$ cat config.mk
export PLATFORM = ihp-sg13g2
export DESIGN_NAME = eng_seq_cntl
export DESIGN_NICKNAME = d
export VERILOG_FILES = /design/src/rtl/eng_seq_cntl.sv
export SDC_FILE = /design/constraint.sdc
export NUM_CORES = 1
export LEC_CHECK = 0
export BUFFER_PORTS_ARGS = -buffer_cell sg13g2_buf_2
export CAP_MARGIN = 10
export CORE_ASPECT_RATIO = 0.6
export CORE_MARGIN = 35
export CORE_UTILIZATION = 35
export CTS_CLUSTER_DIAMETER = 80
export DETAILED_ROUTE_END_ITERATION = 12
export GPL_ROUTABILITY_DRIVEN = 0
export GPL_TIMING_DRIVEN = 0
export PLACE_DENSITY = 0.58
export SLEW_MARGIN = 25
export SYNTH_ARGS = -nofsm -noshare
export SYNTH_HDL_FRONTEND = slang
export SYNTH_SLANG_ARGS = --single-unit
$ cat constraint.sdc
create_clock -name clk -period 3.7 [get_ports clk]
set_clock_uncertainty 0.1 [all_clocks]
set_input_delay 0.74 -clock clk [delete_from_list [all_inputs] [get_ports clk]]
set_output_delay 0.74 -clock clk [all_outputs]
set_load 0.03 [all_outputs]
$ cat src/rtl/eng_seq_cntl.sv
// Stripe sequencer for the parity engine: walks M bitmatrix columns per data word for cfg_len words.
// Optional build macro ENG_SEQ_CNTL_PERF_CNT_EN adds the perf_stall_cnt output.
module eng_seq_cntl #(
  parameter int M_W   = 3,
  parameter int LEN_W = 16
) (
  input  logic             clk,
  input  logic             rstn,
  input  logic             start,
  input  logic             abort,
  input  logic [M_W-1:0]   cfg_m,
  input  logic [LEN_W-1:0] cfg_len,
  input  logic             din_val,
  input  logic             bm_val,
  output logic             eng_rstn,
  output logic             eng_fsm_bm_cntl_rd_en,
  output logic             eng_bm_cntl_data_used,
  output logic             calc_en,
  output logic [M_W-1:0]   col_idx,
  output logic             din_pop,
  output logic             pout_val,
  output logic             busy,
  output logic             done,
  output logic             err
`ifdef ENG_SEQ_CNTL_PERF_CNT_EN
  ,
  output logic [31:0]      perf_stall_cnt
`endif
);

  typedef enum logic [2:0] {S_IDLE, S_INIT, S_WAIT, S_CALC, S_DONE} state_t;

  state_t           state_q, state_d;
  logic             abort_q, abort_d;
  logic [M_W-1:0]   col_cnt_q, col_cnt_d;
  logic [LEN_W-1:0] word_cnt_q, word_cnt_d;
  logic [M_W-1:0]   m_q, m_d;
  logic [LEN_W-1:0] len_q, len_d;
  logic             err_q, err_d;
  logic             col_last, word_last;
  logic             start_ok;

  assign col_last  = (col_cnt_q == (m_q - M_W'(1)));
  assign word_last = (word_cnt_q == (len_q - LEN_W'(1)));
  assign start_ok  = (state_q == S_IDLE) && start && (cfg_m != '0) && (cfg_len != '0);

  always_ff @(posedge clk or negedge rstn) begin
    if (!rstn) begin
      state_q    <= S_IDLE;
      abort_q    <= 1'b0;
      col_cnt_q  <= '0;
      word_cnt_q <= '0;
      m_q        <= '0;
      len_q      <= '0;
      err_q      <= 1'b0;
    end else begin
      state_q    <= state_d;
      abort_q    <= abort_d;
      col_cnt_q  <= col_cnt_d;
      word_cnt_q <= word_cnt_d;
      m_q        <= m_d;
      len_q      <= len_d;
      err_q      <= err_d;
    end
  end

  always_comb begin
    state_d               = state_q;
    abort_d               = abort_q;
    col_cnt_d             = col_cnt_q;
    word_cnt_d            = word_cnt_q;
    m_d                   = m_q;
    len_d                 = len_q;
    err_d                 = 1'b0;
    eng_rstn              = 1'b1;
    eng_fsm_bm_cntl_rd_en = (state_q == S_WAIT) || (state_q == S_CALC);
    eng_bm_cntl_data_used = 1'b0;
    calc_en               = 1'b0;
    col_idx               = '0;
    din_pop               = 1'b0;
    pout_val              = 1'b0;
    busy                  = (state_q != S_IDLE);
    done                  = 1'b0;

    case (state_q)
      S_IDLE: begin
        if (start) begin
          if (start_ok) begin
            state_d    = S_INIT;
            abort_d    = 1'b0;
            m_d        = cfg_m;
            len_d      = cfg_len;
            col_cnt_d  = '0;
            word_cnt_d = '0;
          end else begin
            err_d = 1'b1;
          end
        end
      end
      // INIT doubles as the abort flush cycle; abort_q selects where it goes next
      S_INIT: begin
        eng_rstn = 1'b0;
        if (abort_q) begin
          state_d = S_IDLE;
          abort_d = 1'b0;
        end else if (abort) begin
          abort_d = 1'b1;
        end else begin
          state_d = S_WAIT;
        end
      end
      S_WAIT: begin
        if (abort) begin
          state_d = S_INIT;
          abort_d = 1'b1;
        end else if (din_val && bm_val) begin
          state_d = S_CALC;
        end
      end
      S_CALC: begin
        if (abort) begin
          state_d = S_INIT;
          abort_d = 1'b1;
        end else if (bm_val) begin
          calc_en               = 1'b1;
          eng_bm_cntl_data_used = 1'b1;
          col_idx               = col_cnt_q;
          if (col_last) begin
            din_pop    = 1'b1;
            pout_val   = 1'b1;
            col_cnt_d  = '0;
            word_cnt_d = word_cnt_q + LEN_W'(1);
            if (word_last)    state_d = S_DONE;
            else if (!din_val) state_d = S_WAIT;
          end else begin
            col_cnt_d = col_cnt_q + M_W'(1);
          end
        end
      end
      S_DONE: begin
        if (abort) begin
          state_d = S_INIT;
          abort_d = 1'b1;
        end else begin
          done    = 1'b1;
          state_d = S_IDLE;
        end
      end
      default: state_d = S_IDLE;
    endcase
  end

  assign err = err_q;

`ifdef ENG_SEQ_CNTL_PERF_CNT_EN
  logic [31:0] perf_q;
  logic        stall;

  // A WAIT cycle that is about to enter CALC is not counted as a stall
  assign stall = ((state_q == S_WAIT) && !(din_val && bm_val)) ||
                 ((state_q == S_CALC) && !bm_val);

  always_ff @(posedge clk or negedge rstn) begin
    if (!rstn) begin
      perf_q <= '0;
    end else if (start_ok) begin
      perf_q <= '0;
    end else if (stall && (perf_q != '1)) begin
      perf_q <= perf_q + 32'd1;
    end
  end

  assign perf_stall_cnt = perf_q;
`endif

endmodule

==> metrics.csv, run 1 <==
stage,metric,value,unit
logic_synthesis,synth.distinct_cells,33,
clocking,cts.clk_slew.worst_paths,0.03,ns
sta,final.setup.tns,0,ns
routing,drt-total-wl,11540,microns
setup_path,r2r-start,state_q[1],
setup_path,crit_path_end,pout_val,
sta,period_share,75.03,%
clocking,clk_path_buf_depth,2,
finish,utilization,41.40,%
flow_run,max-cap-violations,0,
logic_synthesis,synthDominantCellAreaShare,40.78,%
routing,via_per_inst,6.387,
setup_path,r2r-end,word_cnt_q[14],
logic_synthesis,synth_commonest_cells,"43 x dfrbpq_1, 41 x o21ai_1, 19 x mux2_1",
clocking,cts_tree,done,
sta,drv_fanout,0,
floorplanning,die_y,164.1,microns
clocking,cts_max_level,3,
sta,fin_ws,0.9239,ns
power,vdd_ir_drop_max,3.958,mV
setup_path,startpoint,state_q[1],
clocking,post_cts_resized,0,
finish,area_growth,13.77,%
placed_design,dp_slack,1.070,ns
setup_path,crit_required,2.86,ns
logic_synthesis,synth.net_count,353,
setup_path,critPathArrivalTime,1.94,ns
global_route,grtUsagemetal3,8.772,%
floorplanning,die_w,226.8,microns
global_route,grt_pass1_vias,2767,
placed_design,hpwl,9393,microns
outcome,outcome,completed,
finish,fin_nets,420,
setup_path,worstSetupPathType,reg -> out,
worst_hold_path,hold_depth,2,
sta,grt_setup_unrepaired,no,
logic_synthesis,ys_ff_latch,43,
routing,post_drt_wl_per_cell,29.00,microns
logic_synthesis,synth_ff_type,dfrbpq_1,
floorplanning,rows,24,
global_route,grt.busiest_layer,Metal3,
logic_synthesis,seq_area_frac_synth,40.78,%
clocking,cts_sinks,43,
setup_path,cp-start-kind,register,
global_route,grt_util_metal4,0,%
worst_hold_path,min-delay-start,word_cnt_q[2],
global_route,grt-ovfl-total,0,
power,powerDensity,322.3,mW/mm^2
setup_path,reg2reg_setup_slack,1.66,ns
floorplanning,io_pins,37,
floorplanning,die-area,0.03722,sq mm
global_route,grt_max_degree,9,
routing,ant_nets,0,
global_route,antenna_found_initial,0,
finish,drive_gt1_share,16.33,%
sta,max_freq,0.3602,GHz
logic_synthesis,synth_top_cell_by_area,dfrbpq_1,
clocking,hold_buffers,0,
sta,hold_slack,0.2249,ns
sta,min_period,2.776,ns
clocking,numCtsBuffers,9,
floorplanning,fp.coreArea,0.01420,sq mm
logic_synthesis,synth_area,0.005166,sq mm
finish,n_fill_cell,886,
sta,slew_headroom,87.40,%
power,power.leakage,550.4,nW
global_route,metal2_usage,8.080,%
placed_design,portBuffers,36,
sta,hold_violations,0,
routing,firstDrtPassIters,4,
power,total_power,1.894,mW
routing,via_count,2542,
clocking,root_buffer,buf_8,
clocking,postCtsSetupBuffers,0,
setup_path,cp_max_fo,8,
global_route,grt_usage,4.246,%
logic_synthesis,avgSynthCellArea,15.75,sq um
clocking,clkLatencyLatePin,0.18,ns
floorplanning,num_tap_cells,0,
logic_synthesis,syn_inst,328,
sta,drv_slew,0,
setup_path,rr_worst_depth,13,
worst_hold_path,hold_path.class,reg -> reg,
logic_synthesis,yosys_warnings,1,
routing,drc,0,
sta,tightest_slew,0.3159,ns
logic_synthesis,synth.most_common_cell,dfrbpq_1,
routing,dr.first_iter.drc_count,101,
sta,finalSetupViolCount,0,
global_route,grt_first_pass_wirelength,17980,microns
logic_synthesis,synthTopCellsByArea,"dfrbpq_1 41%, o21ai_1 7.2%, mux2_1 6.7%",
setup_path,end_kind,primary output,
floorplanning,start_util,36.39,%
finish,antenna_cells,0,
[placed cells by master, fill, tap and decap left out, drive strengths merged, types with 9 or more instances in the layout]
| cell | n |
|---|---|
| o21ai | 41 |
| nand2 | 12 |
| nand3 | 12 |
| and2 | 16 |
| nor2 | 17 |
| buf | 85 |
| nor4 | 17 |
| nor3 | 16 |
| inv | 19 |
| mux2 | 19 |
| a21o | 9 |
| dfrbpq | 43 |
| nand2b | 9 |
| xnor2 | 10 |
| a21oi | 17 |
[worst min path at each step]
stage / to / slack [ns]
2_1_floorplan: word_cnt_q[2] / 0.19
3_3_place_gp: word_cnt_q[2] / 0.21
3_5_place_dp: word_cnt_q[2] / 0.22
4_1_cts: word_cnt_q[2] / 0.22
5_1_grt: word_cnt_q[2] / 0.26
6_report: word_cnt_q[2] / 0.22
[registers in the layout, summed over array words and instances, names as in the netlist]
| register | cells |
|---|---|
| abort_q | 1 |
| col_cnt_q | 3 |
| err | 1 |
| len_q | 16 |
| m_q | 3 |
| state_q | 3 |
| word_cnt_q | 16 |
[report_power, final]
part	internal (mW)	switching [mW]
sequential	0.824	0.106
clock	0.183	0.128
combinational	0.309	0.343
total	1.32	0.578
[cell type report]
type	count	area, sq um	area share [%]
clock buffers	9	212.3	3.612
plain buffers	20	250.4	4.261
inverters	14	76.20	1.297
flip-flops and latches	43	2107	35.84
multi-input cells	251	2732	46.50
repair buffers	56	471.7	8.027
clock inverters	5	27.22	0.4631
[through the flow]
stage,instances,instance area [sq um]
final,398,5877
after global routing,398,5877
after CTS,398,5877
after detailed placement,384,5637
after global placement,364,5492
after floorplan,328,5166
[worst max-delay path, stage by stage (launching register included)]
cell and delay [ns]:
dfrbpq_1 0.17, buf_4 0.08, buf_1 0.15, nand3b_1 0.12, buf_2 0.10, buf_1 0.16
or2_1 0.14, buf_1 0.12, or3_1 0.16, buf_1 0.10, buf_1 0.17, inv_1 0.09
buf_1 0.08, buf_2 0.11
[logic make-up after synthesis]
group | after synthesis | share of synthesized area, %
and+or+nand+nor | 141 | 27.12
buffers and inverters | 34 | 6.323
muxes | 19 | 6.674
DFF | 43 | 40.78
AOI/OAI and AO/OA | 73 | 14.05
xor gates and xnor gates | 18 | 5.058
[per-layer routing]
metal | part of all wire (%) | wire length [microns]
Metal2 | 43 | 4999
Metal3 | 56 | 6472
Metal4 | 0.62 | 71
Metal5 | 0 | 0
(Power assumes the default switching activity.)
==> run 2: changes to the inputs <==
==> constraint.sdc (replaced) <==
create_clock -name clk -period 2.6 [get_ports clk]
set_clock_uncertainty 0.1 [all_clocks]
set_input_delay 0.52 -clock clk [delete_from_list [all_inputs] [get_ports clk]]
set_output_delay 0.52 -clock clk [all_outputs]
set_load 0.03 [all_outputs]
==> run 2 against run 1 <==
  * First-iteration DRC count grew 2.0%
  * Total power grew 42%
  * Sequential power grew 42%
  * Non-clock buffer count is the same
  * Sequential share of layout area is essentially flat
  * Flip-flop and latch count is the same
  * Count of clock-buffer cells in the layout is the same
  * Critical path depth is the same
  * Combinational power grew 42%
==> metrics.csv, run 2 (same netlist as run 1, synthesis figures left out) <==
stage,metric,value,unit
sta,tightest_slew,0.3159,ns
finish,reg_top3,"len_q x16, word_cnt_q x16",
power,power.leakage,550.5,nW
power,p_int,1.874,mW
clocking,clk_path_buf_depth,2,
routing,wl_metal4,70,microns
floorplanning,rows,24,
outcome,outcome,completed,
setup_path,rr_worst_depth,13,
setup_path,crit_required,1.98,ns
finish,fin_nets,420,
floorplanning,die_w,226.8,microns
global_route,grt_first_pass_wirelength,17980,microns
sta,drv_fanout,0,
sta,min_period,2.446,ns
clocking,clkLatencyLatePin,0.18,ns
setup_path,cp-start-kind,register,
sta,hold_violations,0,
routing,via_count,2546,
routing,firstDrtPassIters,5,
power,vdd_ir_drop_max,5.624,mV
clocking,cts_sinks,43,
clocking,numCtsBuffers,9,
floorplanning,die_y,164.1,microns
routing,via_per_inst,6.397,
floorplanning,start_util,36.39,%
placed_design,hpwl,9393,microns
routing,dr.first_iter.drc_count,103,
global_route,antenna_found_initial,0,
finish,layout_commonest_cell,buf_2,
floorplanning,io_pins,37,
power,powerDensity,458.5,mW/mm^2
setup_path,end_kind,primary output,
floorplanning,num_tap_cells,0,
sta,period_share,94.08,%
power,seqPwrFrac,49.1,%
clocking,cts_max_level,3,
setup_path,critPathArrivalTime,1.83,ns
routing,ant_nets,0,
sta,finalSetupViolCount,0,
global_route,grt_max_degree,9,
finish,area_growth,13.84,%
power,power.switching,822.3,uW
setup_path,worstSetupPathType,reg -> out,
sta,drv_slew,0,
routing,post_drt_wl_per_cell,29.04,microns
sta,max_freq,0.4088,GHz
setup_path,cp_max_fo,8,
power,total_power,2.696,mW
finish,most-common-layout-cells,"44 x buf_2, 43 x dfrbpq_1, 41 x o21ai_1",
power,swShare,30.49,%
power,p_clk_share,16.4,%
worst_hold_path,hold_depth,2,
routing,wl_metal2,4984,microns
power,comb_power_share,34.5,%
global_route,grt_usage,4.246,%
finish,drive_gt1_share,16.83,%
finish,n_fill_cell,884,
flow_run,max-cap-violations,0,
sta,final.setup.tns,0,ns
finish,utilization,41.42,%
worst_hold_path,hold_path.class,reg -> reg,
clocking,hold_buffers,0,
clocking,cts_tree,done,
sta,slew_headroom,87.40,%
routing,drt-total-wl,11560,microns
global_route,grt-ovfl-total,0,
floorplanning,die-area,0.03722,sq mm
placed_design,portBuffers,36,
global_route,grt_pass1_vias,2767,
routing,route.metal3.wl,6501,microns
sta,grt_setup_unrepaired,no,
finish,antenna_cells,0,
floorplanning,fp.coreArea,0.01420,sq mm
clocking,root_buffer,buf_8,
routing,drc,0,
clocking,cts.clk_slew.worst_paths,0.03,ns
[run 2: changes by cell type in the layout (fill, tap and decap cells not counted)]
cell / before / now
buf_1: 26 / 24
buf_2: 42 / 44
[run 2: repair_timing]
action                                  CTS  global route
endpoints found under the setup margin    0             2
gates resized for setup                   0             2
setup buffers                             0             0
[run 2: critical path, cell delays in order, from the launching register on]
cell	delay, ns
dfrbpq_1	0.17
buf_4	0.08
buf_1	0.15
nand3b_1	0.12
buf_2	0.10
buf_2	0.13
or2_1	0.12
buf_1	0.12
or3_1	0.16
buf_1	0.10
buf_2	0.14
inv_1	0.07
buf_1	0.08
buf_2	0.11
[run 2: area by class of cell]
cell class | instances | area [sq um] | area share, %
clock buffers | 9 | 212.3 | 3.610
flip-flops and latches | 43 | 2107 | 35.82
repair buffers | 56 | 475.4 | 8.084
clock inverters | 5 | 27.22 | 0.4628
plain buffers | 20 | 250.4 | 4.258
inverters | 14 | 76.20 | 1.296
multi-input cells | 251 | 2732 | 46.47
[run 2: metal layers]
layer   global-route usage, %  vias up  share of wire [%]
Metal1                      -     1347                  -
Metal2                  8.080     1181                 43
Metal3                  8.772       18                 56
Metal4                      0        0               0.61
Metal5                      0        -                  0
[run 2: per-stage QoR]
stage | worst slack [ns] | hold WS, ns | instances | cell area, sq um
3_3_place_gp | 0.4913 | 0.2103 | 364 | 5492
6_report | 0.1540 | 0.2249 | 398 | 5880
2_1_floorplan | 0.6680 | 0.1884 | 328 | 5166
4_1_cts | 0.02558 | 0.2196 | 398 | 5877
5_1_grt | 0.007888 | 0.2551 | 398 | 5880
3_5_place_dp | 0.2340 | 0.2181 | 384 | 5637
[run 2: power groups by stage]
stage / Clock [mW] / Combinational, mW / Sequential [mW]
2_1_floorplan: 0 / 0.695 / 1.28
3_3_place_gp: 0 / 0.873 / 1.33
3_5_place_dp: 0 / 0.921 / 1.33
4_1_cts: 0.451 / 0.926 / 1.32
5_1_grt: 0.476 / 1.03 / 1.35
6_report: 0.443 / 0.930 / 1.32
[run 2: final timing paths]
path                                       end          start  slack [ns]
worst min register to register   word_cnt_q[2]  word_cnt_q[2]        0.22
worst min-delay path             word_cnt_q[2]  word_cnt_q[2]        0.22
worst max-delay path                  pout_val     state_q[1]        0.15
worst max register to register  word_cnt_q[14]     state_q[1]        0.61
min in group asynchronous       word_cnt_q[15]           rstn        0.60
max in group asynchronous        word_cnt_q[0]           rstn        1.20
